===== config.mk =====
export PLATFORM = asap7
export DESIGN_NAME = fixed_lat_issue_ctrl
export DESIGN_NICKNAME = d
export VERILOG_FILES = /design/src/rtl/fixed_lat_pkg.sv /design/src/rtl/lat_resp_fifo.sv /design/src/rtl/fixed_lat_issue_ctrl.sv
export SDC_FILE = /design/constraint.sdc
export NUM_CORES = 1
export LEC_CHECK = 0
export CORE_MARGIN = 1
export CORE_UTILIZATION = 45
export CORNER = BC
export DETAILED_ROUTE_END_ITERATION = 10
export DONT_BUFFER_PORTS = 1
export GPL_ROUTABILITY_DRIVEN = 0
export MAX_ROUTING_LAYER = M5
export PLACE_DENSITY = 0.7
export SLEW_MARGIN = 20
export SYNTH_ARGS = -nofsm -noshare
export SYNTH_HDL_FRONTEND = slang
export SYNTH_SLANG_ARGS = --single-unit

===== constraint.sdc =====
# times in ps, capacitances in fF
create_clock -name clk_i -period 565 [get_ports clk_i]
set_input_delay 56.5 -clock clk_i [delete_from_list [all_inputs] [get_ports clk_i]]
set_output_delay 56.5 -clock clk_i [all_outputs]
set_load 3 [all_outputs]

===== src/rtl/fixed_lat_pkg.sv =====
// Shared definitions for the fixed-latency issue controller slice.
//
// Contents:
//   DataWidthDef - default payload width of the delay pipe
//   payload_t    - payload typedef at the default width
//   occ_width()  - bits needed to hold a credit / entry count 0..entries
//   ptr_width()  - bits needed for a FIFO index 0..entries-1 (minimum 1)
package fixed_lat_pkg;

  localparam int unsigned DataWidthDef = 101;

  typedef logic [DataWidthDef-1:0] payload_t;

  function automatic int unsigned occ_width(input int unsigned entries);
    return $clog2(entries + 1);
  endfunction

  // A single-entry FIFO still needs a 1-bit pointer to index its storage.
  function automatic int unsigned ptr_width(input int unsigned entries);
    return (entries > 1) ? $clog2(entries) : 1;
  endfunction

endpackage


===== src/rtl/lat_resp_fifo.sv =====
// Response FIFO behind the fixed-latency pipe.
//
// The pipe cannot stall, so the controller guarantees via credits that a
// push never lands on a full FIFO; that case is only asserted, not handled.
//
// Ports:
//   clk_i       - clock
//   rst_i       - synchronous active-high reset (pointers and count only)
//   flush_i     - synchronous drop of all entries; same-edge push/pop ignored
//   push_i      - write push_data_i at the tail
//   push_data_i - data to write
//   pop_i       - advance the head
//   count_o     - number of stored entries
//   head_o      - data at the head (valid when count_o != 0)
module lat_resp_fifo
  import fixed_lat_pkg::*;
#(
  parameter int unsigned BufDepth  = 4,
  parameter int unsigned DataWidth = DataWidthDef,
  localparam int unsigned PtrW     = ptr_width(BufDepth),
  localparam int unsigned CntW     = occ_width(BufDepth)
) (
  input  logic                 clk_i,
  input  logic                 rst_i,
  input  logic                 flush_i,
  input  logic                 push_i,
  input  logic [DataWidth-1:0] push_data_i,
  input  logic                 pop_i,
  output logic [CntW-1:0]      count_o,
  output logic [DataWidth-1:0] head_o
);

  logic [DataWidth-1:0] mem_q [BufDepth];
  logic [PtrW-1:0]      wr_q;
  logic [PtrW-1:0]      rd_q;
  logic [CntW-1:0]      cnt_q;
  logic                 clr;

  assign clr = rst_i | flush_i;

  // Explicit compare-and-zero so non-power-of-2 depths wrap correctly.
  function automatic logic [PtrW-1:0] ptr_inc(input logic [PtrW-1:0] p);
    return (p == PtrW'(BufDepth - 1)) ? '0 : p + PtrW'(1);
  endfunction

  always_ff @(posedge clk_i) begin
    if (clr) begin
      wr_q  <= '0;
      rd_q  <= '0;
      cnt_q <= '0;
    end else begin
      if (push_i) wr_q <= ptr_inc(wr_q);
      if (pop_i)  rd_q <= ptr_inc(rd_q);
      case ({push_i, pop_i})
        2'b10:   cnt_q <= cnt_q + CntW'(1);
        2'b01:   cnt_q <= cnt_q - CntW'(1);
        default: cnt_q <= cnt_q;
      endcase
    end
  end

  // Storage is not reset; validity is carried by the count alone.
  always_ff @(posedge clk_i) begin
    if (push_i && !clr) mem_q[wr_q] <= push_data_i;
  end

  assign count_o = cnt_q;
  assign head_o  = mem_q[rd_q];

  // Credits make these unreachable; they flag a broken credit loop.
  a_no_overflow : assert property (@(posedge clk_i) disable iff (clr)
    !(push_i && !pop_i && (cnt_q == CntW'(BufDepth))));

  a_no_underflow : assert property (@(posedge clk_i) disable iff (clr)
    !(pop_i && (cnt_q == '0)));

endmodule


===== src/rtl/fixed_lat_issue_ctrl.sv =====
// Issue and credit controller for a fixed-latency, non-stallable delay pipe.
//
// Requests accepted on req_valid_i/req_ready_o are driven onto pipe_data_o.
// A Depth-bit valid shift vector follows each accepted beat through the
// external pipe; when its bit reaches the end, pipe_data_i is captured into
// the response FIFO, which is presented on resp_valid_o/resp_ready_i.
// Issue-to-response latency is Depth+1 cycles. One credit is held per beat
// from accept until pop, so in-flight plus buffered never exceeds BufDepth.
//
// Ports:
//   clk_i        - clock
//   rst_i        - synchronous active-high reset, priority over flush_i
//   flush_i      - drop all in-flight and buffered entries
//   req_valid_i  - request valid
//   req_ready_o  - request ready (registered-credit based)
//   req_data_i   - request payload
//   pipe_data_o  - payload into the pipe (zero when not issuing)
//   pipe_data_i  - payload out of the pipe
//   resp_valid_o - response valid (FIFO non-empty)
//   resp_ready_i - downstream ready
//   resp_data_o  - FIFO head
//   occupancy_o  - credits in use
module fixed_lat_issue_ctrl
  import fixed_lat_pkg::*;
#(
  parameter int unsigned Depth     = 1,
  parameter int unsigned BufDepth  = 4,
  parameter int unsigned DataWidth = DataWidthDef,
  localparam int unsigned OccW     = occ_width(BufDepth)
) (
  input  logic                 clk_i,
  input  logic                 rst_i,
  input  logic                 flush_i,
  input  logic                 req_valid_i,
  output logic                 req_ready_o,
  input  logic [DataWidth-1:0] req_data_i,
  output logic [DataWidth-1:0] pipe_data_o,
  input  logic [DataWidth-1:0] pipe_data_i,
  output logic                 resp_valid_o,
  input  logic                 resp_ready_i,
  output logic [DataWidth-1:0] resp_data_o,
  output logic [OccW-1:0]      occupancy_o
);

  logic [Depth-1:0] vld_q;
  logic [Depth-1:0] vld_d;
  logic [OccW-1:0]  occ_q;
  logic [OccW-1:0]  occ_d;
  logic [OccW-1:0]  fifo_count;
  logic             fire;
  logic             pop;
  logic             capture;

  // Ready depends only on registered credits, never on resp_ready_i.
  assign req_ready_o = (occ_q < OccW'(BufDepth)) && !flush_i && !rst_i;
  assign fire        = req_valid_i && req_ready_o;
  assign pipe_data_o = fire ? req_data_i : '0;

  generate
    if (Depth == 1) begin : g_vld_single
      assign vld_d = fire;
    end else begin : g_vld_shift
      assign vld_d = {vld_q[Depth-2:0], fire};
    end
  endgenerate

  assign capture = vld_q[Depth-1];
  assign pop     = resp_valid_o && resp_ready_i;

  always_comb begin
    occ_d = occ_q;
    if (fire && !pop) begin
      occ_d = occ_q + OccW'(1);
    end else if (!fire && pop) begin
      occ_d = occ_q - OccW'(1);
    end
  end

  // Clearing vld_q is what makes stale pipe contents harmless after a flush.
  always_ff @(posedge clk_i) begin
    if (rst_i || flush_i) begin
      vld_q <= '0;
      occ_q <= '0;
    end else begin
      vld_q <= vld_d;
      occ_q <= occ_d;
    end
  end

  lat_resp_fifo #(
    .BufDepth  (BufDepth),
    .DataWidth (DataWidth)
  ) u_resp_fifo (
    .clk_i       (clk_i),
    .rst_i       (rst_i),
    .flush_i     (flush_i),
    .push_i      (capture),
    .push_data_i (pipe_data_i),
    .pop_i       (pop),
    .count_o     (fifo_count),
    .head_o      (resp_data_o)
  );

  assign resp_valid_o = (fifo_count != '0);
  assign occupancy_o  = occ_q;

  // Every credit is either a set valid bit or a FIFO entry.
  a_credit_balance : assert property (@(posedge clk_i) disable iff (rst_i)
    occ_q == (OccW'($countones(vld_q)) + fifo_count));

endmodule

===== asap7_excerpts/config.mk =====
# Excerpt of asap7/config.mk
# The design's config.mk overrides what is set with ?=.
export DONT_USE_CELLS          = *x1p*_ASAP7* *xp*_ASAP7*
export DONT_USE_CELLS          += SDF* ICG*
export IO_PLACER_H             ?= M4
export IO_PLACER_V             ?= M5
export PLACE_DENSITY ?= 0.60
export MIN_ROUTING_LAYER       ?= M2
export MIN_CLK_ROUTING_LAYER   ?= M4
export MAX_ROUTING_LAYER       ?= M7

===== asap7_excerpts/tech.lef =====
# Excerpt of asap7/lef/asap7_tech_1x_201209.lef
LAYER M2
  TYPE ROUTING ;
  DIRECTION HORIZONTAL ;
  WIDTH 0.018 ;
  PITCH 0.045 0.036 ;
END M2
LAYER M3
  TYPE ROUTING ;
  DIRECTION VERTICAL ;
  PITCH 0.036 ;
  WIDTH 0.018 ;
END M3
LAYER M4
  TYPE ROUTING ;
  DIRECTION HORIZONTAL ;
  PITCH 0.048 ;
  WIDTH 0.024 ;
END M4
LAYER M5
  TYPE ROUTING ;
  DIRECTION VERTICAL ;
  PITCH 0.048 ;
  WIDTH 0.024 ;
END M5
LAYER M6
  TYPE ROUTING ;
  DIRECTION HORIZONTAL ;
  PITCH 0.064 ;
  WIDTH 0.032 ;
END M6
LAYER M7
  TYPE ROUTING ;
  DIRECTION VERTICAL ;
  PITCH 0.064 ;
  WIDTH 0.032 ;
  TYPE ROUTING ;
  DIRECTION VERTICAL ;
END M7
# Excerpt of asap7/lef/asap7sc7p5t_28_R_1x_220121a.lef
SITE asap7sc7p5t
  CLASS CORE ;
  SIZE 0.054 BY 0.270 ;
END asap7sc7p5t

===== asap7_excerpts/setRC.tcl =====
# Excerpt of asap7/setRC.tcl
# kohm/um and fF/um, for estimates until the routed wires are extracted.
set_layer_rc -layer M2 -resistance 4.62311E-02 -capacitance 1.84542E-01
set_layer_rc -layer M3 -resistance 3.63251E-02 -capacitance 1.53955E-01
set_layer_rc -layer M4 -resistance 2.03083E-02 -capacitance 1.89434E-01
set_layer_rc -layer M5 -resistance 1.93005E-02 -capacitance 1.71593E-01
set_layer_rc -layer M6 -resistance 1.18619E-02 -capacitance 1.76146E-01
set_layer_rc -layer M7 -resistance 1.25311E-02 -capacitance 1.47030E-01
set_wire_rc -signal -resistance 3.23151E-02 -capacitance 1.73323E-01
set_wire_rc -clock -resistance 5.13971E-02 -capacitance 1.44549E-01

===== asap7_excerpts/cells.lib =====
/* An excerpt, not the whole library; the values are those that the flow read. It holds, for a
   selection of cell families, the type with the most total area after synthesis of run 1. Some
   cells of the worst setup path after synthesis of run 1 are included. Some of that path's arcs
   have their delay table, in full. Further tables are examples, with their first few index points
   only. Units and nominal conditions, the same in each file, are given once. Other cells,
   attributes and tables are omitted. */
/* asap7/lib/NLDM/asap7sc7p5t_AO_RVT_FF_nldm_211120.lib.gz */
library (asap7sc7p5t_AO_RVT_FF_nldm_211120) {
  delay_model : table_lookup;
  capacitive_load_unit (1,ff);
  leakage_power_unit : "1pW";
  time_unit : "1ps";
  voltage_unit : "1V";
  input_threshold_pct_fall : 50;
  input_threshold_pct_rise : 50;
  nom_temperature : 0;
  nom_voltage : 0.77;
  output_threshold_pct_fall : 50;
  output_threshold_pct_rise : 50;
  slew_lower_threshold_pct_fall : 10;
  slew_lower_threshold_pct_rise : 10;
  slew_upper_threshold_pct_fall : 90;
  slew_upper_threshold_pct_rise : 90;
  operating_conditions (PVT_0P77V_0C) {
    process : 1;
    temperature : 0;
    voltage : 0.77;
  }
  cell (AO21x1_ASAP7_75t_R) {
    area : 0.08748;
    leakage_power () {
      value : 82.0151;
    }
    pin (Y) {
      direction : output;
      function : "(A1 * A2) + (B)";
    }
    pin (A1) {
      direction : input;
      capacitance : 0.620008;
    }
    pin (A2) {
      direction : input;
      capacitance : 0.634173;
    }
    pin (B) {
      direction : input;
      capacitance : 0.634463;
    }
  }
}
/* asap7/lib/NLDM/asap7sc7p5t_INVBUF_RVT_FF_nldm_220122.lib.gz */
library (asap7sc7p5t_INVBUF_RVT_FF_nldm_211120) {
  lu_table_template (delay_template_7x7_x1) {
    variable_1 : input_net_transition;
    variable_2 : total_output_net_capacitance;
  }
  cell (BUFx2_ASAP7_75t_R) {
    area : 0.0729;
    pin (Y) {
      direction : output;
      function : "A";
      timing () {
        related_pin : "A";
        timing_sense : positive_unate;
        timing_type : combinational;
        cell_fall (delay_template_7x7_x1) {
          index_1 ("5, 10, 20, 40, 80, 160, 320");
          index_2 ("1.44, 2.88, 5.76, 11.52, 23.04, 46.08, 92.16");
          values ( \
            "13.3951, 15.6055, 19.421, 26.363, 39.8217, 66.6058, 120.096", \
            "15.033, 17.2451, 21.0313, 27.9712, 41.4448, 68.2199, 121.71", \
            "18.1586, 20.3794, 24.1683, 31.066, 44.5322, 71.325, 124.821", \
            "22.9131, 25.2633, 29.1814, 36.1697, 49.6531, 76.4239, 129.922", \
            "29.5341, 32.0679, 36.0939, 43.2757, 56.7233, 83.4518, 136.725", \
            "38.7051, 41.5085, 45.8997, 53.2235, 66.7106, 93.3994, 146.873", \
            "51.8613, 55.0698, 59.9474, 67.7138, 81.4166, 108.192, 161.789" \
          );
        }
      }
    }
    pin (A) {
      direction : input;
      capacitance : 0.577042;
    }
  }
}
/* asap7/lib/NLDM/asap7sc7p5t_SIMPLE_RVT_FF_nldm_211120.lib.gz */
library (asap7sc7p5t_SIMPLE_RVT_FF_nldm_250407) {
  lu_table_template (delay_template_7x7) {
    variable_1 : input_net_transition;
    variable_2 : total_output_net_capacitance;
  }
  cell (NOR2x1_ASAP7_75t_R) {
    area : 0.08748;
    cell_leakage_power : 45.8729;
    leakage_power () {
      value : 45.8729;
    }
    pin (Y) {
      direction : output;
      function : "(!A * !B)";
    }
    pin (A) {
      direction : input;
      capacitance : 1.08944;
    }
    pin (B) {
      direction : input;
      capacitance : 1.10419;
    }
  }
  cell (NOR2x2_ASAP7_75t_R) {
    area : 0.1458;
    pin (Y) {
      direction : output;
      function : "(!A * !B)";
      timing () {
        related_pin : "A";
        timing_sense : negative_unate;
        timing_type : combinational;
        cell_fall (delay_template_7x7) {
          index_1 ("5, 10, 20, 40, 80, 160, 320");
          index_2 ("1.44, 2.88, 5.76, 11.52, 23.04, 46.08, 92.16");
          values ( \
            "6.93264, 8.73211, 12.1946, 18.9811, 32.4361, 59.2911, 112.931", \
            "8.44666, 10.2645, 13.7471, 20.5541, 34.041, 60.8854, 114.546", \
            "10.7156, 13.02, 16.8879, 23.7455, 37.2477, 64.1424, 117.774", \
            "13.7775, 16.8085, 21.8272, 29.9906, 43.7167, 70.5953, 124.258", \
            "17.9366, 21.8517, 28.4557, 39.1611, 55.9979, 83.5882, 137.283", \
            "23.6692, 28.6913, 37.2894, 51.4539, 73.5418, 107.884, 163.325", \
            "31.7071, 38.2692, 49.5177, 67.7089, 96.9505, 142.348, 211.687" \
          );
        }
      }
    }
    pin (A) {
      direction : input;
      capacitance : 2.10831;
    }
    pin (B) {
      direction : input;
      capacitance : 2.22658;
    }
  }
}
/* asap7/lib/NLDM/asap7sc7p5t_SEQ_RVT_FF_nldm_220123.lib */
library (asap7sc7p5t_SEQ_RVT_FF_nldm_220123) {
  power_lut_template (passive_power_template_7x1) {
    variable_1 : input_transition_time;
  }
  cell (DFFHQNx1_ASAP7_75t_R) {
    area : 0.2916;
    leakage_power () {
      value : 150.698;
    }
    pin (QN) {
      direction : output;
      function : "IQN";
    }
    pin (CLK) {
      direction : input;
      capacitance : 0.52201;
      internal_power () {
        when : "(!D * !QN)";
        fall_power (passive_power_template_7x1) {
          index_1 ("5, 10");
          values ( \
            "0.729938, 0.724046" \
          );
        }
      }
    }
    pin (D) {
      direction : input;
      capacitance : 0.62135;
    }
    ff (IQN,IQNN) {
      clocked_on : "CLK";
      next_state : "!D";
    }
  }
}

After elaboration in Yosys (flattened, before gate mapping)

Memory sizes are Yosys's and may differ from the RTL's. A register that Yosys moved wholly into a read port is not among the register bits.
Index checks and enable logic that the tools add are counted.

Add/sub/neg operators: 6
Order comparisons: 1
Equal/unequal tests: 4
Muxes and demuxes: 10
Bitwise gates (word level): 1
Reduce and logical (&&, ||, !) cells: 16

Operators with widths:

| operator            | count |
|---|---|
| $mux 101            | 1 |
| $mux 2              | 4 |
| $logic_and 1x1->1   | 7 |
| $add 3x1->3 const B | 2 |
| $eq 2x2->1 const B  | 3 |
| $mux 3              | 2 |
| $pmux 3 s2          | 1 |
| $sub 3x1->3 const B | 2 |
| $logic_not 1->1     | 5 |
| $add 2x1->2 const B | 2 |
| $reduce_bool 2->1   | 2 |
| $lt 3x3->1 const B  | 1 |
| $reduce_bool 3->1   | 1 |
| $eq 2x1->1 const B  | 1 |
| $mux 1              | 2 |
| $logic_or 1x1->1    | 1 |
| $or 1x1->1          | 1 |

Register bits: 11
RAM bits: 404
Bits of input ports: 207
Output and inout port bits: 207
Word-level logic and storage cells: 44
Memories kept: 1

Memories:

| name              | words | width | rd ports | clocked after Yosys merged registers in | write ports | RTL line            | source |
|---|---|---|---|---|---|---|---|
| u_resp_fifo.mem_q | 4     | 101   | 1        | 1                                       | 1           | lat_resp_fifo.sv:33 | `logic [DataWidth-1:0] mem_q [BufDepth];` |

Depth between registers and ports, before layout

Gate-level depths: netlist of run 1.

Word-level depth: 8
Gate-level depth with buffers: 9
Mapped depth without buffers: 7

By module

Synthesis of run 1 repeated with hierarchy kept, for this count alone.

Cell total of the unflattened synthesis: 2271
Area, all modules: 282.794 sq um

Modules (own cells, without submodules):

| module               | times used | cells an instance | area an instance (sq um) | sequential area each (sq um) |
|---|---|---|---|---|
| lat_resp_fifo        | 1          | 2128              | 269.293                  | 120.431 |
| fixed_lat_issue_ctrl | 1          | 143               | 13.501                   | 1.166 |

Worst setup path before layout of run 1

Ideal clock, no wire load.

Path type: input-to-reg
Start: in rst_i
End: reg occ_q[2], in the netlist occupancy_o[2]
Library setup time: 15.4 ps
Arrival: 202.6 ps
Data required time: 549.6 ps
Slack: 346.9 ps
Stages: 9
Buffers on the path: 2
Cells stage by stage: NOR2x2 > BUFx6f > OA211x2 > BUFx2 > INVx1 > FAx1 > INVx1 > AO221x1 > AND4x1

Word-level cells in the longest chain between the ends: 6
Elaborated cells between the ends (all ways): 9
Classes of those cells: 1 x mux; 8 x reduce/logical

RTL lines:

| item                               | RTL line                   | source |
|---|---|---|
| start: declaration                 | fixed_lat_issue_ctrl.sv:32 | `input logic rst_i,` |
| $logic_not 1->1                    | fixed_lat_issue_ctrl.sv:55 | `assign req_ready_o = (occ_q < OccW'(BufDepth)) && !flush_i && !rst_i;` |
| $logic_and 1x1->1                  | fixed_lat_issue_ctrl.sv:55 |  |
| $logic_and 1x1->1                  | fixed_lat_issue_ctrl.sv:56 | `assign fire = req_valid_i && req_ready_o;` |
| $logic_not 1->1                    | fixed_lat_issue_ctrl.sv:74 | `end else if (!fire && pop) begin` |
| $logic_and 1x1->1                  | fixed_lat_issue_ctrl.sv:74 |  |
| $reduce_bool 2->1 (no source line) | n/a                        |  |
| end signal: assignment             | fixed_lat_issue_ctrl.sv:83 | `occ_q <= '0;` |
| end signal: assignment             | fixed_lat_issue_ctrl.sv:86 | `occ_q <= occ_d;` |
| end: declaration                   | fixed_lat_issue_ctrl.sv:47 | `logic [OccW-1:0] occ_q;` |

Parallel ways exist; a longest one is shown, timed or not.
A chain may end at the register's enable or synchronous reset.

Cells and area after synthesis of run 1, for the excerpt's cell types

Cells by type:

| cell type        | count | total area (sq um) |
|---|---|---|
| DFFHQNx1         | 417   | 121.597 |
| AO21x1           | 607   | 53.100 |
| NOR2x1           | 506   | 44.265 |
| BUFx2            | 96    | 6.998 |
| NOR2x2           | 1     | 0.146 |
| other types (21) | 656   | 57.737 |
| total            | 2283  | 283.843 |

Slew, load and delay along the worst setup path after synthesis of run 1

Ideal clock, no wire load.

Path type: input-to-reg
Input arrival: 56.5 ps

Arc by arc:

| cell type | arc     | edge in and out | slew at the input (ps) | fanout | output load (fF) | arc delay (ps) |
|---|---|---|---|---|---|---|
| NOR2x2    | A->Y    | rise->fall      | 0.0                    | 3      | 2.57             | 6.8 |
| BUFx6f    | A->Y    | fall->fall      | 9.8                    | 10     | 5.67             | 14.9 |
| OA211x2   | B->Y    | fall->fall      | 8.2                    | 1      | 0.58             | 24.9 |
| BUFx2     | A->Y    | fall->fall      | 9.1                    | 5      | 4.50             | 19.1 |
| INVx1     | A->Y    | fall->rise      | 14.3                   | 1      | 1.65             | 10.6 |
| FAx1      | CI->CON | rise->fall      | 13.5                   | 3      | 1.93             | 18.6 |
| INVx1     | A->Y    | fall->rise      | 32.6                   | 1      | 0.49             | 9.4 |
| AO221x1   | A2->Y   | rise->rise      | 11.0                   | 1      | 0.61             | 20.5 |
| AND4x1    | C->Y    | rise->rise      | 9.2                    | 1      | 0.62             | 21.5 |

Arrival: 202.6 ps
Data required time: 549.6 ps
Slack: 346.9 ps

==> results.json, run 1 <==
{
  "io_buffers": 0,
  "fin_worst_skew_ps": 8.27,
  "overflow": 0,
  "synth_most_common_cell": "AO21x1",
  "syn_area_per_cell_um2": 0.124,
  "critPathMaxStageDelay_ps": 90,
  "dieArea_um2": 735,
  "synthTopCellsByCount": "AO21x1 (607), NOR2x1 (506), DFFHQNx1 (417), INVx1 (212), AND3x1 (108)",
  "ys.warnings.count": 1,
  "clock_latency_ps": 71,
  "synthCells": 2283,
  "maxCapViolations": 0,
  "cts_made_buffers": 22,
  "cts.sinks": 417,
  "routed_wl_um": 5670,
  "maxSlewViolCount": 0,
  "fin_hold_ws_ps": 4.00,
  "cp-start-kind": "flip-flop",
  "hold_viol_final": 0,
  "final_nets": 2646,
  "n_antenna_cell": 0,
  "vias": 18614,
  "io-pin-count": 414,
  "grt_pass1_wl_um": 8840,
  "hpwl_um": 3850,
  "cpMaxStageDelayCell": "DFFHQNx2",
  "firstDrtPassIters": 4,
  "finalPower_mw": 2.70,
  "crit_path_cell_trace": "INVx2 > BUFx3 > OA211x2 > AO21x1",
  "async_flop_share_pct": 0,
  "die_h_um": 27.1,
  "cts_max_path_buffers": 3,
  "p_per_area_mw_per_mm2": 8920,
  "syn_to_final_growth_pct": 6.80,
  "netlist_area_um2": 284,
  "ys_seq_area_share_pct": 42.8,
  "status": "finished, final reports clean",
  "synthTopCellsByArea": "DFFHQNx1 (43%), AO21x1 (19%), NOR2x1 (16%)",
  "arrival_ps": 415,
  "cts_max_level": 1,
  "ys_types": 26,
  "grt_usage_pct": 11.7,
  "synth_nets": 2491,
  "drive_gt1_share_pct": 19.8,
  "cp.required_ps": 508,
  "cts_root_buf": "BUFx8",
  "ant_nets": 0,
  "fmaxAchievable_mhz": 2120,
  "setup_viol_count_final": 0,
  "tns_ps": 0,
  "cts.clk_slew.worst_paths_ps": 15,
  "postCtsSetupRepairBufs": 0,
  "crit_type": "flip-flop to primary output",
  "ys_seq_elements": 417,
  "grt_max_degree": 103,
  "rows": 92,
  "viasPerCell": 7.06,
  "endpoint_kind": "primary output",
  "ys.flop_type": "DFFHQNx1",
  "hp-class": "primary input to flip-flop",
  "fin_crit_ps": 472,
  "cp_max_fo": 61,
  "cts_resized": 0,
  "maxSlewHeadroom_pct": 24.2,
  "vdd_drop_max_uv": 3560,
  "fin_crit_sh_pct": 83.5,
  "grt_pass1_vias": 17918,
  "wl_per_cell_um": 2.15,
  "synth_top_area_share_pct": 42.8,
  "leakagePower_nw": 192,
  "start_util_pct": 45.6,
  "die_w_um": 27.1,
  "drc": 0,
  "cts_hold_buf": 261,
  "tightest_slew_ps": 243,
  "yosys.area.top_type": "DFFHQNx1",
  "cts_tree": "done",
  "rsz0062_at_grt": "no",
  "drt_iter0_drc": 575,
  "fp.coreArea_um2": 622
}
==> worst paths after layout <==
kind                                     from                                  to  slack, ps  cells past startpoint
max                                 flip-flop                     resp_data_o[85]         93                      4
min                            pipe_data_i[1]   u_resp_fifo.mem_q[3][1]$_DFFE_PP_          4                      2
max reg2reg                capture$_SDFF_PP0_  u_resp_fifo.mem_q[2][46]$_DFFE_PP_        244                      6
min reg2reg  u_resp_fifo.rd_q[0]$_SDFFE_PP0P_                           flip-flop         47                      2
==> cells by family (layout without fill, tap and decap cells) <==
kind of cell	count (synthesis)	count (layout)	synth area share, %
compound gates	720	720	23.3
simple gates	742	742	23.0
xor+xnor	4	4	0.226
fa+ha+maj	1	1	0.0719
buf+inv	399	568	10.5
flops	417	417	42.8
==> worst max-delay path: cells and delay by family (launching register included) <==
kind | cells | cell delay (ps)
buf+inv | 2 | 126
flops | 1 | 90
compound gates | 2 | 81
==> cells in the final DEF (no fill, tap or decap), drive strengths merged <==
cell / synthesis / final
AND4: 5 / 5
NAND2: 104 / 104
OR4: 1 / 1
OA21: 3 / 3
AND3: 109 / 109
OR2: 2 / 2
NOR2: 507 / 507
OR3: 5 / 5
INV: 214 / 220
NOR3: 1 / 1
AO221: 1 / 1
CKINVDC: 0 / 1
XOR2: 2 / 2
AND2: 8 / 8
OA211: 104 / 104
BUF: 185 / 347
OAI21: 5 / 5
DFFHQN: 417 / 417
XNOR2: 2 / 2
AO21: 607 / 607
FA: 1 / 1
==> per-stage QoR <==
step	setup WS (ps)	cell area (µm²)	std cells	utilization, %
after floorplan	347	284	2283	-
after CTS	111	302	2615	48.5
final	93.1	303	2636	48.7
after global routing	75.5	303	2636	48.7
after global placement	189	273	2316	43.8
after detailed placement	189	273	2316	43.8
==> final cells by class <==
cell class,instances,area [µm²]
Timing Repair Buffer,316,24.1
Sequential cell,417,122
Clock buffer,31,9.10
Tap cell,184,5.37
Clock inverter,7,0.904
Multi-Input combinational cell,1467,133
Inverter,214,9.40
Fill cell,2928,319
==> sequential cells by signal (all words and copies together), names as in the netlist, named ones only <==
register             cells
u_resp_fifo.rd_q         2
u_resp_fifo.wr_q         2
occupancy_o              3
capture                  1
u_resp_fifo.count_o      3
u_resp_fifo.mem_q      404
==> report_power, final <==
part	internal [mW]	switching, mW	leakage (nW)
sequential	1.26	0.0693	55.4
clock	0.469	0.400	9.66
combinational	0.255	0.248	127
total	1.99	0.718	192
==> metal layers <==
layer	track usage, %	routed length [µm]	vias up
M5	1.92	189	0
M6	-	0	0
M2	19.4	2170	9754
M7	-	0	-
M4	3.04	551	180
M1	-	-	7723
M3	19.2	2750	957
No activity file was read; power rests on OpenSTA's default activity.
==> run 2, diff against run 1 <==
==> constraint.sdc (replaced) <==
# times in ps, capacitances in fF
create_clock -name clk_i -period 480 [get_ports clk_i]
set_input_delay 48 -clock clk_i [delete_from_list [all_inputs] [get_ports clk_i]]
set_output_delay 48 -clock clk_i [all_outputs]
set_load 3 [all_outputs]
==> run 2 against run 1 <==
Against the previous run:
- flip-flop and latch count unchanged
- non-clock buffer count rose by 117
- final cell count rose by 4.6%
- register-to-register slack got worse by 75 ps
- first-iteration DRC count shrank 27%
- wire length rose by 3.0%
- sequential power up 18%
- global-route usage is 0.38 points higher
==> results.json, run 2 (synthesis gave the netlist of run 1 again) <==
{
  "status": "finished, final reports clean",
  "use_m3_pct": 19.7,
  "placed_area_um2": 274,
  "finalPower_mw": 3.20,
  "layout_commonest_cell": "AO21x1",
  "clock_power_share_pct": 31.6,
  "sequentialPowerShare_pct": 49.0,
  "io_buffers": 0,
  "grt_usage_pct": 12.1,
  "cp-start-kind": "flip-flop",
  "final_cell_mix": "AO21x1 (607), NOR2x1 (506), DFFHQNx1 (415)",
  "fillers": 2922,
  "wl_per_cell_um": 2.12,
  "dp_worst_setup_slack_ps": 180,
  "cp.required_ps": 432,
  "hp-class": "primary input to flip-flop",
  "p_per_area_mw_per_mm2": 10300,
  "drive_gt1_share_pct": 23.6,
  "cts_hold_buf": 383,
  "cts.clk_slew.worst_paths_ps": 19,
  "grt_max_degree": 102,
  "cts_max_level": 1,
  "cts_root_buf": "BUFx8",
  "tns_ps": 0,
  "setup_viol_count_final": 0,
  "fin_worst_skew_ps": 10.3,
  "ant_nets": 0,
  "regMostFlops": "u_resp_fifo.mem_q",
  "routed_wl_um": 5840,
  "die_w_um": 27.1,
  "final_nets": 2764,
  "fin_cells": 2756,
  "maxSlewHeadroom_pct": 27.2,
  "cts_tree": "done",
  "busiest_layer": "M2",
  "utilization_pct": 50.1,
  "dp.cells": 2329,
  "arrival_ps": 368,
  "fin_crit_ps": 416,
  "cts_resized": 0,
  "maxCapViolations": 0,
  "viasPerCell": 7.06,
  "fin_hold_ws_ps": 1.74,
  "hold_viol_final": 0,
  "crit_type": "flip-flop to primary output",
  "gr-usage-m4_pct": 2.87,
  "clock_latency_ps": 75,
  "rsz0062_at_grt": "no",
  "leakagePower_nw": 198,
  "fin_crit_sh_pct": 86.7,
  "drt_iter0_drc": 421,
  "n_antenna_cell": 0,
  "largest_reg_flops": 404,
  "tightest_slew_ps": 233,
  "cp_max_fo": 63,
  "grt_pass1_vias": 18643,
  "postCtsSetupRepairBufs": 0,
  "fmaxAchievable_mhz": 2400,
  "p_sw_share_pct": 26.8,
  "cts_made_buffers": 23,
  "dieArea_um2": 735,
  "firstDrtPassIters": 4,
  "cpMaxStageDelayCell": "DFFHQNx3",
  "cts_max_path_buffers": 3,
  "hpwl_um": 3780,
  "die_h_um": 27.1,
  "switchingPower_uw": 859,
  "maxSlewViolCount": 0,
  "endpoint_kind": "primary output",
  "min_delay_path_depth": 3,
  "start_util_pct": 45.6,
  "r2r_cells": 6,
  "vias": 19449,
  "io-pin-count": 414,
  "use_m2_pct": 20.3,
  "combinationalPowerShare_pct": 19.4,
  "p_int_mw": 2.34,
  "vdd_drop_max_uv": 3610,
  "setup_ws_ps": 64.0,
  "drc": 0,
  "crit_path_cell_trace": "BUFx6f > OA211x2 > AO21x1",
  "grt_pass1_wl_um": 9140,
  "fp.coreArea_um2": 622,
  "fin_area_um2": 312,
  "overflow": 0,
  "critPathMaxStageDelay_ps": 90,
  "syn_to_final_growth_pct": 9.84,
  "cts.sinks": 417,
  "rows": 92
}
## run 2: worst paths after layout
check                                   start  slack [ps]                                  to
max                                 flip-flop          64                     resp_data_o[74]
min                           pipe_data_i[48]           2  u_resp_fifo.mem_q[3][48]$_DFFE_PP_
min reg2reg  u_resp_fifo.rd_q[0]$_SDFFE_PP0P_          48                           flip-flop
max reg2reg                capture$_SDFF_PP0_         169  u_resp_fifo.mem_q[3][76]$_DFFE_PP_
## run 2: cell type report
type,count,area [µm²],area share (%)
multi-input combinational,1467,133,42.5
sequential,417,122,39.0
timing repair buffer,433,33.0,10.6
inverter,214,9.40,3.02
clock buffer,32,8.86,2.84
tap,184,5.37,1.72
clock inverter,9,0.860,0.276
## run 2: critical path: cells and delay by family (launching register included)
family / cells / cell delay (ps)
DFF: 1 / 90
buffers and inverters: 1 / 44
AOI/OAI and AO/OA: 2 / 77
## run 2: metal layers
| layer | vias up | routed length (µm) | part of all wire (%) |
|---|---|---|---|
| M1 | 7961 | - | - |
| M2 | 10233 | 2210 | 38 |
| M3 | 1062 | 2830 | 48 |
| M4 | 193 | 596 | 10 |
| M5 | 0 | 206 | 3.5 |
| M6 | 0 | 0 | 0 |
| M7 | - | 0 | 0 |
## run 2: power groups by stage
stage / Sequential, mW / Clock (mW) / Combinational, mW
final: 1.57 / 1.01 / 0.621
after detailed placement: 1.61 / 0 / 0.522
after CTS: 1.57 / 1.02 / 0.623
after global placement: 1.61 / 0 / 0.518
after global routing: 1.57 / 1.06 / 0.650
after floorplan: 1.61 / 0 / 0.485
